===== src/rtl/fetch_stage.sv =====
// Instruction fetch stage: owns the program counter, reads one instruction
// at a time from instruction memory (req/ack) and presents it to decode
// (valid/ready). The next PC is supplied externally by the next-PC logic.
module fetch_stage #(
    parameter int PC_WIDTH    = 8,
    parameter int INSTR_WIDTH = 16,
    parameter int RESET_PC    = 0,
    parameter int TIMEOUT     = 15
) (
    input  logic                   clk,
    input  logic                   rst_n,
    input  logic                   halt,
    input  logic [PC_WIDTH-1:0]    next_pc,
    output logic                   imem_req,
    output logic [PC_WIDTH-1:0]    imem_addr,
    input  logic                   imem_ack,
    input  logic [INSTR_WIDTH-1:0] imem_rdata,
    output logic [INSTR_WIDTH-1:0] instr,
    output logic                   instr_valid,
    input  logic                   instr_ready,
    output logic [PC_WIDTH-1:0]    curr_pc,
    output logic                   fetch_fault
);

    // Timeout counter only has to reach TIMEOUT-1
    localparam int TW = (TIMEOUT > 1) ? $clog2(TIMEOUT) : 1;

    typedef enum logic [1:0] {
        IDLE  = 2'd0,
        FETCH = 2'd1,
        HOLD  = 2'd2,
        FAULT = 2'd3
    } state_t;

    state_t                 state;
    state_t                 state_nxt;
    logic [PC_WIDTH-1:0]    pc;
    logic [INSTR_WIDTH-1:0] instr_q;
    logic [TW-1:0]          tcnt;
    logic                   timeout_hit;
    logic                   handshake;

    assign timeout_hit = (tcnt == TW'(TIMEOUT - 1));
    assign handshake   = (state == HOLD) && instr_ready;

    assign imem_addr = pc;
    assign curr_pc   = pc;
    assign instr     = instr_q;

    // State register; reset abandons any in-flight fetch
    always_ff @(posedge clk or negedge rst_n) begin
        if (!rst_n) begin
            state <= IDLE;
        end else begin
            state <= state_nxt;
        end
    end

    // Next-state decode and state-derived handshake outputs
    always_comb begin
        state_nxt   = state;
        imem_req    = 1'b0;
        instr_valid = 1'b0;
        fetch_fault = 1'b0;
        case (state)
            IDLE: begin
                if (!halt) begin
                    state_nxt = FETCH;
                end
            end
            FETCH: begin
                imem_req = 1'b1;
                if (imem_ack) begin
                    state_nxt = HOLD;
                end else if (timeout_hit) begin
                    state_nxt = FAULT;
                end
            end
            HOLD: begin
                instr_valid = 1'b1;
                if (instr_ready) begin
                    state_nxt = halt ? IDLE : FETCH;
                end
            end
            FAULT: begin
                fetch_fault = 1'b1;
            end
            default: begin
                state_nxt = IDLE;
            end
        endcase
    end

    // Datapath: capture read data, count wait cycles, load PC on consume
    always_ff @(posedge clk or negedge rst_n) begin
        if (!rst_n) begin
            pc      <= PC_WIDTH'(RESET_PC);
            instr_q <= '0;
            tcnt    <= '0;
        end else begin
            if (state == FETCH) begin
                if (imem_ack) begin
                    instr_q <= imem_rdata;
                    tcnt    <= '0;
                end else if (!timeout_hit) begin
                    tcnt <= tcnt + TW'(1);
                end
            end
            if (handshake) begin
                pc <= next_pc;
            end
        end
    end

endmodule


===== config.mk =====
export PLATFORM = ihp-sg13g2
export DESIGN_NAME = fetch_stage
export DESIGN_NICKNAME = d
export VERILOG_FILES = /design/src/rtl/fetch_stage.sv
export SDC_FILE = /design/constraint.sdc
export NUM_CORES = 1
export LEC_CHECK = 0
export BUFFER_PORTS_ARGS = -buffer_cell sg13g2_buf_2
export CORE_ASPECT_RATIO = 0.9
export CORE_MARGIN = 24
export CORE_UTILIZATION = 45
export CTS_CLUSTER_SIZE = 5
export DETAILED_ROUTE_END_ITERATION = 8
export PLACE_DENSITY_LB_ADDON = 0.25
export SYNTH_ARGS = -nofsm -noshare
export SYNTH_HDL_FRONTEND = slang
export SYNTH_SLANG_ARGS = --single-unit

===== constraint.sdc =====
create_clock -name clk -period 1.3 [get_ports clk]
set_input_delay 0.065 -clock clk [delete_from_list [all_inputs] [get_ports clk]]
set_output_delay 0.065 -clock clk [all_outputs]
set_load 0.1 [all_outputs]

# Word-level counts from Yosys, hierarchy flattened
# Index checks and enable logic that the tools add are counted.
# word_totals
register_bits	30
in_bits	29
output_inout_bits	35
# op_classes
add_sub_neg	1
eq_ne	8
mux	11
reduce_logical	6
# op_table
cell	n
2-bit two-way mux	4
4-bit two-way mux	2
2-bit inequality test (second input constant)	3
2-bit one-hot mux with 3 select lines	1
4-bit by 1-bit adder with 4-bit output (second input constant)	1
2-bit == test (second input constant)	2
4-bit == test (second input constant)	1
1-bit two-way mux	4
2-bit AND reduction	2
4-bit AND reduction	1
3-bit inequality test (second input constant)	1
3-bit nonzero test	1
2-bit by 1-bit == test with 1-bit output (second input constant)	1
2-bit logical NOT	1
1-bit logical AND	1

# Depth between registers and ports, before layout
# Gate-level depths: netlist (run 1).
# logic_depth
word_depth	4
depth_mapped	6

# Least setup slack after synthesis (run 1)
# No wires, ideal clock.
# synth_timing
kind	flip-flop to flip-flop
start	reg state[1]
end	reg instr_q[10], in the netlist instr[10]
setup_ns	0.124
t_arrival_ns	0.838
t_required_ns	1.176
path_slack_ns	0.338
path_stages_with_launch	7
path_buffers	2
period_less_slack_ns	0.962
cell_sequence	dfrbpq_1 -> nand2b_2 -> inv_4 -> nand2_2 -> buf_8 -> buf_16 -> mux2_1
# synth_between
elab_chain_cells	2
# synth_lines
element	line	source
from (decl)	35	state_t state;
from (signal assigned)	55	state <= state_nxt;
2-bit by 1-bit == test with 1-bit output	101	if (state == FETCH) begin
2-bit AND reduction (no source line)	n/a	
to (signal assigned)	103	instr_q <= imem_rdata;
to (decl)	38	logic [INSTR_WIDTH-1:0] instr_q;
# Every way passes these cells.
# A chain may end at the register's enable or synchronous reset.

# Final worst setup path (run 1)
# layout_timing
start	reg state[1]
end	reg instr_q[4], in the netlist instr[4]
# The elaborated chain is that of the path after synthesis.

==> flow_metrics.env, run 1 <==
export IMPL_total_power_uw=4910
export IMPL_cts_sinks=30
export IMPL_power_frac_seq=0.399
export IMPL_antenna_found_initial=0
export IMPL_cp_endpoint="instr[4]"
export IMPL_finalHoldViolCount=0
export IMPL_start_util=0.482
export IMPL_ff2ff_path_depth=5
export IMPL_critPathBufInv=2
export IMPL_worst_slew_pin_slew_ns=0.426
export IMPL_final_layout_size_suffix_gt1_frac=0.503
export IMPL_reg2reg_from="state[1]"
export IMPL_gp_congestion=0.577
export IMPL_clock_path_buffers=2
export IMPL_fin_util=0.610
export IMPL_syn_area_per_cell_um2=24.5
export IMPL_h_tree_depth=3
export IMPL_drtIter0Drc=27
export IMPL_cp_arrival_ns=1.12
export IMPL_critPathCaptureType="register"
export IMPL_dieHeight_um=117
export IMPL_hold_buffers=0
export IMPL_synth_seq_cells=30
export IMPL_coreArea_um2=4870
export IMPL_p_sw_frac=0.475
export IMPL_avgViaCountPerCell=5.47
export IMPL_io_buffers=63
export IMPL_synthSimpleGateAreaFrac=0.0734
export IMPL_synth_area_um2=2350
export IMPL_stdcell_area_um2=2970
export IMPL_critical_path_depth=5
export IMPL_cap_violations=0
export IMPL_die_width_um=124
export IMPL_die_area_um2=14500
export IMPL_via_count=902
export IMPL_powerDensity_nw_per_um2=1650
export IMPL_synth_comb_area_leader="multiplexers"
export IMPL_firstDrtPassIters=4
export IMPL_grt_use_total=0.0492
export IMPL_grt_max_degree=9
export IMPL_cts_resized_gates=0
export IMPL_peakVddDrop_mv=17.4
export IMPL_worstPathCellList="nand2b_2 -> inv_4 -> nand2_2 -> buf_1 -> mux2_2"
export IMPL_leakagePower_uw=0.140
export IMPL_wl_per_cell_um=29.9
export IMPL_num_nets_final=194
export IMPL_io_pins=64
export IMPL_p_clk_frac=0.095
export IMPL_critical_path_required_ns=1.40
export IMPL_synth_common_cells="dfrbpq_1 (30), mux2_1 (16), buf_1 (9)"
export IMPL_dpl_hpwl_mm=4.06
export IMPL_antenna_cells=0
export IMPL_max_stage_delay_ns=0.23
export IMPL_yosysTopAreaCell="dfrbpq_1"
export IMPL_cts_tree="built"
export IMPL_report_final_slew_viol_count=0
export IMPL_crit_family="buffers and inverters"
export IMPL_setup_tns_ns=0
export IMPL_cts_setup_buffers=0
export IMPL_critPathLaunchType="register"
export IMPL_hp_class="input pin to register"
export IMPL_syn_inst=96
export IMPL_post_route_period_util=0.783
export IMPL_final_min_clock_period_ns=1.02
export IMPL_grt_setup_unrepaired="false"
export IMPL_synth_distinct_cells=22
export IMPL_root_buffer="buf_4"
export IMPL_synth_sequential_area_ratio=0.625
export IMPL_synth_warnings=1
export IMPL_synth_nets=125
export IMPL_slew_headroom=0.830
export IMPL_status="complete, no violations"
export IMPL_synth_area_top_cells="dfrbpq_1 (63%), mux2_1 (12%), mux2_2 (6.8%)"
export IMPL_internal_power_uw=2580
export IMPL_critPathKind="register to register"
export IMPL_crit_fanout=8
export IMPL_grt_first_pass_wirelength_mm=7.31
export IMPL_synth_xor_area_frac=0.00618
export IMPL_drv_fanout=0
export IMPL_synth_compound_area_share=0.0371
export IMPL_synth_mux_area_frac=0.192
export IMPL_drc=0
export IMPL_first_global_vias=1031
export IMPL_switching_power_uw=2330
export IMPL_multiInputGateArea_um2=724
export IMPL_well_tap_count=0
export IMPL_cts_buffers=9
export IMPL_cts_clk_slew_worst_paths_ns=0.04
export IMPL_fmax_mhz=983
export IMPL_timing_rr_end="instr[4]"
export IMPL_critPathSlowestCell="mux2_2"
export IMPL_core_rowCount=17
export IMPL_ys_flop_type="dfrbpq_1"
export IMPL_finalSetupViolations=0
export IMPL_clock_skew_ns=0.00313
export IMPL_placed_cell_area_um2=2830
export IMPL_drt_total_wl_mm=4.93
export IMPL_synth_top_area_frac=0.625
export IMPL_clock_latency_ns=0.22
export IMPL_r2r_slack_ns=0.28
export IMPL_crit_start="state[1]"
export IMPL_syn_to_final_growth_pct=26.5
export IMPL_dp_cells=154
export IMPL_instances_no_fill=165
export IMPL_n_fill_cell=246
export IMPL_yosysMostFrequentCell="dfrbpq_1"
export IMPL_overflow=0
export IMPL_p_comb_frac=0.505
export IMPL_ff_latch_area_um2=1470
export IMPL_ant_nets=0
==> power by group through the flow <==
stage / Sequential (uW) / Clock (uW) / Combinational, uW
floorplan: 3180 / 0 / 825
CTS: 1970 / 487 / 2500
detailed placement: 1980 / 0 / 2500
finish: 1960 / 468 / 2480
global placement: 1960 / 0 / 2490
global route: 2000 / 529 / 2560
==> flip-flops by register name, indices dropped and copies added (netlist names) <==
| name | count |
|---|---|
| instr | 16 |
| curr_pc | 8 |
| tcnt | 4 |
| state | 2 |
==> kinds of logic (layout without fill, tap and decap cells) <==
kind of cell           Yosys count  after routing
AND/OR/NAND/NOR                 18             18
buffers and inverters           14             83
multiplexers                    24             24
XOR/XNOR                         1              1
flip-flops                      30             30
AO/OA/AOI/OAI                    9              9
==> placed cells by master (no fill, tap or decap), types with 2 or more instances in the layout <==
cell type	count
a21oi_1	2
and2_1	5
buf_1	6
buf_2	63
buf_4	9
dfrbpq_1	30
inv_1	4
mux2_1	16
mux2_2	8
nand3_1	2
nor2_1	2
nor2b_1	4
o21ai_1	5
==> per-layer routing <==
| layer | share of wire | wire [um] | GRT usage | vias up |
|---|---|---|---|---|
| Metal1 | - | - | - | 486 |
| Metal5 | 0 | 0 | 0 | - |
| Metal4 | 0.012 | 59 | 0 | 0 |
| Metal2 | 0.49 | 2420 | 0.113 | 407 |
| Metal3 | 0.50 | 2450 | 0.0864 | 9 |
==> worst min path at each step <==
stage / cells after the start / startpoint / to / slack (ns)
after floorplan: 0 / rst_n / curr_pc[0] / 0.16
after global placement: 2 / imem_rdata[12] / instr[12] / 0.26
after detailed placement: 2 / next_pc[7] / curr_pc[7] / 0.26
after CTS: 2 / imem_rdata[13] / instr[13] / 0.03
after global routing: 2 / imem_rdata[13] / instr[13] / 0.007
final: 2 / imem_rdata[13] / instr[13] / 0.04
==> metrics by stage <==
stage	hold slack (ns)	setup slack [ns]
6_report	0.0393	0.282
2_1_floorplan	0.162	0.338
3_5_place_dp	0.260	0.271
5_1_grt	0.00658	0.205
3_3_place_gp	0.256	0.313
4_1_cts	0.0284	0.269
==> final cells by class <==
class,count,area share
sequential,30,0.495
multi-input combinational,52,0.244
clock inverter,2,0.00366
clock buffer,9,0.0440
inverter,3,0.00733
timing repair buffer,69,0.207
Power figures use the tool's default switching activity.
==> run 2: changes to the inputs <==
--- a/config.mk
+++ b/config.mk
@@ -5,10 +5,11 @@
 export SDC_FILE = /design/constraint.sdc
 export NUM_CORES = 1
 export LEC_CHECK = 0
+export ABC_AREA = 1
 export BUFFER_PORTS_ARGS = -buffer_cell sg13g2_buf_2
 export CORE_ASPECT_RATIO = 0.9
 export CORE_MARGIN = 24
-export CORE_UTILIZATION = 45
+export CORE_UTILIZATION = 43
 export CTS_CLUSTER_SIZE = 5
 export DETAILED_ROUTE_END_ITERATION = 8
 export PLACE_DENSITY_LB_ADDON = 0.25
==> constraint.sdc (replaced) <==
create_clock -name clk -period 0.8 [get_ports clk]
set_input_delay 0.04 -clock clk [delete_from_list [all_inputs] [get_ports clk]]
set_output_delay 0.04 -clock clk [all_outputs]
set_load 0.1 [all_outputs]
==> run 2 against run 1 <==
The run now ends with negative setup slack unresolved; clock-buffer cell count grew 5; hold slack lost 0.021 ns; fmax grew 22%; total power grew 88%; critical path type unchanged.
==> flow_metrics.env, run 2 <==
export IMPL_critPathCaptureType="register"
export IMPL_root_buffer="buf_4"
export IMPL_antenna_cells=0
export IMPL_cts_sinks=30
export IMPL_first_global_vias=1111
export IMPL_io_buffers=63
export IMPL_die_area_um2=15000
export IMPL_yosysTopAreaCell="dfrbpq_1"
export IMPL_hp_class="input pin to register"
export IMPL_final_cell_mix="buf_2 (61), mux2_1 (24), buf_1 (21), dfrbpq_1 (20), buf_4 (12)"
export IMPL_clock_path_buffers=2
export IMPL_coreArea_um2=5320
export IMPL_final_common_cell="buf_2"
export IMPL_grt_setup_unrepaired="true"
export IMPL_peakVddDrop_mv=27.3
export IMPL_internal_power_uw=4840
export IMPL_start_util=0.450
export IMPL_syn_inst=113
export IMPL_num_nets_final=237
export IMPL_synth_distinct_cells=16
export IMPL_clock_skew_ns=0.00340
export IMPL_h_tree_depth=3
export IMPL_p_clk_frac=0.091
export IMPL_synth_area_top_cells="dfrbpq_1 (61%), mux2_1 (18%), nand2_1 (4.2%)"
export IMPL_crit_start="state[0]"
export IMPL_well_tap_count=0
export IMPL_hold_start="next_pc[3]"
export IMPL_core_rowCount=18
export IMPL_cp_arrival_ns=0.93
export IMPL_grt_first_pass_wirelength_mm=7.82
export IMPL_cts_clk_slew_worst_paths_ns=0.04
export IMPL_finalSetupViolations=23
export IMPL_p_comb_frac=0.548
export IMPL_fmax_mhz=1200
export IMPL_syn_area_per_cell_um2=21.2
export IMPL_wl_per_cell_um=26.5
export IMPL_critPathLaunchType="register"
export IMPL_crit_fanout=3
export IMPL_drt_total_wl_mm=5.65
export IMPL_grt_max_degree=9
export IMPL_leakagePower_uw=0.142
export IMPL_cap_violations=0
export IMPL_die_width_um=127
export IMPL_io_pins=64
export IMPL_clock_latency_ns=0.22
export IMPL_dpl_hpwl_mm=4.43
export IMPL_finalHoldViolCount=0
export IMPL_dieHeight_um=119
export IMPL_firstDrtPassIters=4
export IMPL_synth_seq_cells=30
export IMPL_drv_fanout=0
export IMPL_post_route_period_util=1.04
export IMPL_synth_common_cells="dfrbpq_1 (30), mux2_1 (24), nand2_1 (14)"
export IMPL_syn_to_final_growth_pct=46.5
export IMPL_powerDensity_nw_per_um2=2630
export IMPL_gp_congestion=0.551
export IMPL_status="finished, violations left"
export IMPL_fin_ws_ns=-0.0316
export IMPL_final_min_clock_period_ns=0.832
export IMPL_reg2reg_from="state[0]"
export IMPL_synth_warnings=1
export IMPL_synth_area_um2=2390
export IMPL_largest_reg_flops=16
export IMPL_worst_slew_pin_slew_ns=0.227
export IMPL_critical_path_required_ns=0.90
export IMPL_setup_tns_ns=-0.410
export IMPL_ys_flop_type="dfrbpq_1"
export IMPL_synth_top_area_frac=0.614
export IMPL_dp_slack_ns=-0.0150
export IMPL_slew_headroom=0.909
export IMPL_synth_sequential_area_ratio=0.614
export IMPL_overflow=0
export IMPL_drtIter0Drc=56
export IMPL_violations="negative setup slack"
export IMPL_grt_use_total=0.0502
export IMPL_yosysMostFrequentCell="dfrbpq_1"
export IMPL_power_frac_seq=0.360
export IMPL_r2r_slack_ns=-0.03
export IMPL_ant_nets=0
export IMPL_drc=0
export IMPL_via_count=1083
export IMPL_antenna_found_initial=0
export IMPL_p_sw_frac=0.476
export IMPL_switching_power_uw=4390
export IMPL_report_final_slew_viol_count=0
export IMPL_avgViaCountPerCell=5.08
export IMPL_cts_buffers=9
export IMPL_critPathKind="register to register"
export IMPL_final_layout_size_suffix_gt1_frac=0.474
export IMPL_cts_tree="built"
export IMPL_synth_nets=142
## run 2: cell count changes in the layout (fill, tap and decap cells not counted), moves of 7 or more
| cell | before | now |
|---|---|---|
| buf_1 | 6 | 21 |
| dfrbpq_1 | 30 | 20 |
| dfrbpq_2 | 0 | 10 |
| dlygate4sd3_1 | 0 | 10 |
| nand2_1 | 0 | 9 |
| mux2_1 | 16 | 24 |
| mux2_2 | 8 | 0 |
| nand3_1 | 2 | 10 |
| nand2_2 | 1 | 8 |
## run 2: power groups by stage
stage	combinational, uW	clock (uW)	sequential [uW]
final	5060	844	3320
after global routing	5260	930	3390
after CTS	4990	866	3330
after detailed placement	4810	0	3350
after global placement	4780	0	3320
after floorplan	1890	0	5370
## run 2: what timing repair did
item	4_1_cts	5_1_grt
setup endpoints to repair	18	33
setup buffers	2	4
hold endpoints to repair	0	10
pin swaps	4	3
hold buffers	0	10
resized for setup	7	5
## run 2: kinds of logic (layout without fill, tap and decap cells)
kind of cell	Yosys count	in the layout	share of synthesized area
simple gates	33	33	0.116
buf+inv	21	121	0.0667
xor+xnor	1	1	0.00607
compound gates	4	4	0.0152
flops	30	30	0.614
mux	24	24	0.182
## run 2: per-layer routing
metal | up-vias | GRT usage | wire (um)
Metal5 | - | 0 | 0
Metal4 | 0 | 0 | 39
Metal3 | 8 | 0.0755 | 2160
Metal2 | 483 | 0.132 | 3450
Metal1 | 592 | - | -
## run 2: per-stage QoR
| stage | power (uW) | instances | hold slack (ns) | area [um^2] | utilization |
|---|---|---|---|---|---|
| 3_3_place_gp | 8100 | 181 | 0.233 | 3050 | 0.573 |
| 2_1_floorplan | 7260 | 113 | 0.137 | 2450 | - |
| 3_5_place_dp | 8170 | 181 | 0.235 | 3050 | 0.573 |
| 4_1_cts | 9190 | 199 | 0.00244 | 3300 | 0.620 |
| 6_report | 9220 | 213 | 0.0179 | 3510 | 0.658 |
| 5_1_grt | 9580 | 213 | 0.00145 | 3510 | 0.658 |
## run 2: layout make-up
class	instances	area, um^2
Sequential cell	30	1490
Inverter	10	59.9
Clock inverter	2	10.9
Multi-Input combinational cell	62	786
Timing Repair Buffer	95	994
Clock buffer	14	167
Fill cell	265	1820
## run 2: critical path: stages (launching register included)
cell      delay [ns]
dfrbpq_2        0.20
inv_2           0.03
nor2_2          0.11
buf_8           0.11
nand3_1         0.12
nand2_2         0.07
nand2_1         0.05
nand2_1         0.04
## run 2: final timing paths
kind / to / cells past startpoint
hold reg to reg: instr[2] / 1
hold / removal: curr_pc[3] / 2
min in group asynchronous: tcnt[3] / 1
setup reg to reg: state[1] / 7
setup / recovery: state[1] / 7
max in group asynchronous: instr[5] / 2
==> run 3: changes to the inputs <==
--- a/config.mk
+++ b/config.mk
@@ -7,12 +7,13 @@
 export LEC_CHECK = 0
 export ABC_AREA = 1
 export BUFFER_PORTS_ARGS = -buffer_cell sg13g2_buf_2
-export CORE_ASPECT_RATIO = 0.9
+export CORE_ASPECT_RATIO = 1.25
 export CORE_MARGIN = 24
 export CORE_UTILIZATION = 43
-export CTS_CLUSTER_SIZE = 5
+export CTS_CLUSTER_SIZE = 4
 export DETAILED_ROUTE_END_ITERATION = 8
 export PLACE_DENSITY_LB_ADDON = 0.25
+export RECOVER_POWER = 100
 export SYNTH_ARGS = -nofsm -noshare
 export SYNTH_HDL_FRONTEND = slang
 export SYNTH_SLANG_ARGS = --single-unit
==> run 3 against run 2 <==
The flow still finishes with violations (negative setup slack); register-to-register slack got worse by 0.03 ns; clock skew is 0.0034 ns higher; critical path depth unchanged; first-iteration DRC count fell by 21%; combinational power is 4.9% higher; utilization rose by 0.064 points; global-route usage hardly changed; fmax decreased by 3.8%; critical endpoint is now state[0]; largest cell class unchanged.
==> flow_metrics.env, run 3 (same netlist as run 2, synthesis figures left out) <==
export IMPL_final_common_cell="buf_2"
export IMPL_p_sw_frac=0.474
export IMPL_status="finished, violations left"
export IMPL_dp_slack_ns=-0.0535
export IMPL_h_tree_depth=3
export IMPL_cts_sinks=30
export IMPL_ff_latch_area_um2=1480
export IMPL_post_route_period_util=1.08
export IMPL_io_buffers=63
export IMPL_drtIter0Drc=44
export IMPL_finalHoldViolCount=0
export IMPL_clock_path_buffers=2
export IMPL_drc=0
export IMPL_final_cell_mix="buf_2 (60), dfrbpq_1 (26), mux2_1 (24), buf_1 (21)"
export IMPL_instances_no_fill=207
export IMPL_p_comb_frac=0.562
export IMPL_start_util=0.452
export IMPL_num_nets_final=231
export IMPL_ant_nets=0
export IMPL_leakagePower_uw=0.142
export IMPL_n_fill_cell=261
export IMPL_crit_fanout=5
export IMPL_wl_per_cell_um=27.8
export IMPL_firstDrtPassIters=4
export IMPL_via_count=1069
export IMPL_final_min_clock_period_ns=0.865
export IMPL_largest_reg_flops=16
export IMPL_dpl_hpwl_mm=4.38
export IMPL_cts_tree="built"
export IMPL_dieHeight_um=131
export IMPL_power_frac_seq=0.347
export IMPL_report_final_slew_viol_count=0
export IMPL_worst_slew_pin_slew_ns=0.234
export IMPL_worstPathCellList="buf_4 -> buf_8 -> nor2_2 -> nand2_2 -> nand2_2 -> nand3_1 -> nand2_1"
export IMPL_dp_cells=177
export IMPL_switching_power_uw=4480
export IMPL_crit_family="simple AND/OR/NAND/NOR gates"
export IMPL_io_pins=64
export IMPL_fin_ws_ns=-0.0646
export IMPL_drv_fanout=0
export IMPL_fmax_mhz=1160
export IMPL_syn_to_final_growth_pct=45.9
export IMPL_core_rowCount=21
export IMPL_first_global_vias=1068
export IMPL_holdWs_ns=0.0191
export IMPL_clock_latency_ns=0.21
export IMPL_grt_first_pass_wirelength_mm=7.86
export IMPL_critPathLaunchType="register"
export IMPL_clock_skew_ns=0.00679
export IMPL_grt_setup_unrepaired="true"
export IMPL_root_buffer="buf_4"
export IMPL_grt_use_total=0.0503
export IMPL_violations="negative setup slack"
export IMPL_stdcell_area_um2=3490
export IMPL_cts_buffers=9
export IMPL_grt_max_degree=9
export IMPL_internal_power_uw=4970
export IMPL_critPathSlowestCell="dfrbpq_2"
export IMPL_critPathCaptureType="register"
export IMPL_cts_clk_slew_worst_paths_ns=0.04
export IMPL_placed_cell_area_um2=3020
export IMPL_critPathKind="register to register"
export IMPL_critPathBufInv=2
export IMPL_finalSetupViolations=18
export IMPL_gp_congestion=0.526
export IMPL_p_clk_frac=0.091
export IMPL_avgViaCountPerCell=5.16
export IMPL_antenna_cells=0
export IMPL_die_area_um2=15100
export IMPL_antenna_found_initial=0
export IMPL_multiInputGateArea_um2=797
export IMPL_fin_util=0.659
export IMPL_overflow=0
export IMPL_hp_class="input pin to register"
export IMPL_cp_arrival_ns=0.96
export IMPL_drt_total_wl_mm=5.76
export IMPL_well_tap_count=0
export IMPL_die_width_um=115
export IMPL_cap_violations=0
export IMPL_crit_top_cell="nand2_2"
export IMPL_slew_headroom=0.907
export IMPL_max_stage_delay_ns=0.19
export IMPL_critical_path_required_ns=0.89
export IMPL_peakVddDrop_mv=32.9
export IMPL_final_layout_size_suffix_gt1_frac=0.483
export IMPL_coreArea_um2=5300
export IMPL_powerDensity_nw_per_um2=2710
-- run 3: changes by cell type in the layout (fill, tap and decap cells not counted), sizes merged --
cell / previous run / this run
dlygate4sd3: 10 / 4
-- run 3: timing repair --
action | in CTS | in global routing
pin swaps | 8 | 5
setup buffers | 3 | 7
hold endpoints to repair | 0 | 4
cloned | 0 | 0
gates resized for setup | 11 | 11
hold buffers | 0 | 4
endpoints found under the setup margin | 24 | 33
-- run 3: path summary, 6_finish.rpt --
| path | startpoint | endpoint | slack [ns] | cells past startpoint |
|---|---|---|---|---|
| min in group asynchronous | rst_n | instr[1] | 0.12 | 1 |
| max in group asynchronous | rst_n | tcnt[3] | 0.37 | 2 |
| worst max register to register | state[0] | state[0] | -0.06 | 7 |
| worst min-delay path | imem_rdata[1] | instr[1] | 0.02 | 2 |
| worst min register to register | instr[13] | instr[13] | 0.32 | 1 |
| worst max-delay path | state[0] | state[0] | -0.06 | 7 |
-- run 3: worst reg2reg max path, stage by stage (launching register included) --
cell,delay [ns]
dfrbpq_2,0.19
buf_4,0.07
buf_8,0.08
nor2_2,0.08
nand2_2,0.08
nand2_2,0.07
nand3_1,0.12
nand2_1,0.05
-- run 3: through the flow --
step	setup TNS [ns]	power, uW
after CTS	-0.141	9230
after global routing	-2.11	9810
final	-0.536	9450
after detailed placement	-0.620	8170
after floorplan	-9.66	7260
after global placement	0	8100
-- run 3: routing by layer --
metal   part of all wire  global-route usage  wire, um
Metal2              0.61               0.137      3510
Metal3              0.38              0.0704      2180
Metal4             0.012                   0        67
Metal5                 0                   0         0
-- run 3: area by class of cell --
class | count | area share
Clock inverter | 2 | 0.00312
Inverter | 10 | 0.0192
Sequential cell | 30 | 0.423
Clock buffer | 14 | 0.0478
Multi-Input combinational cell | 62 | 0.228
Timing Repair Buffer | 89 | 0.279
-- run 3: power groups by stage --
| stage | Sequential [uW] | Clock [uW] | Combinational (uW) |
|---|---|---|---|
| after floorplan | 5370 | 0 | 1890 |
| after global placement | 3320 | 0 | 4780 |
| after detailed placement | 3350 | 0 | 4830 |
| after CTS | 3330 | 875 | 5030 |
| after global routing | 3350 | 952 | 5510 |
| final | 3280 | 856 | 5310 |
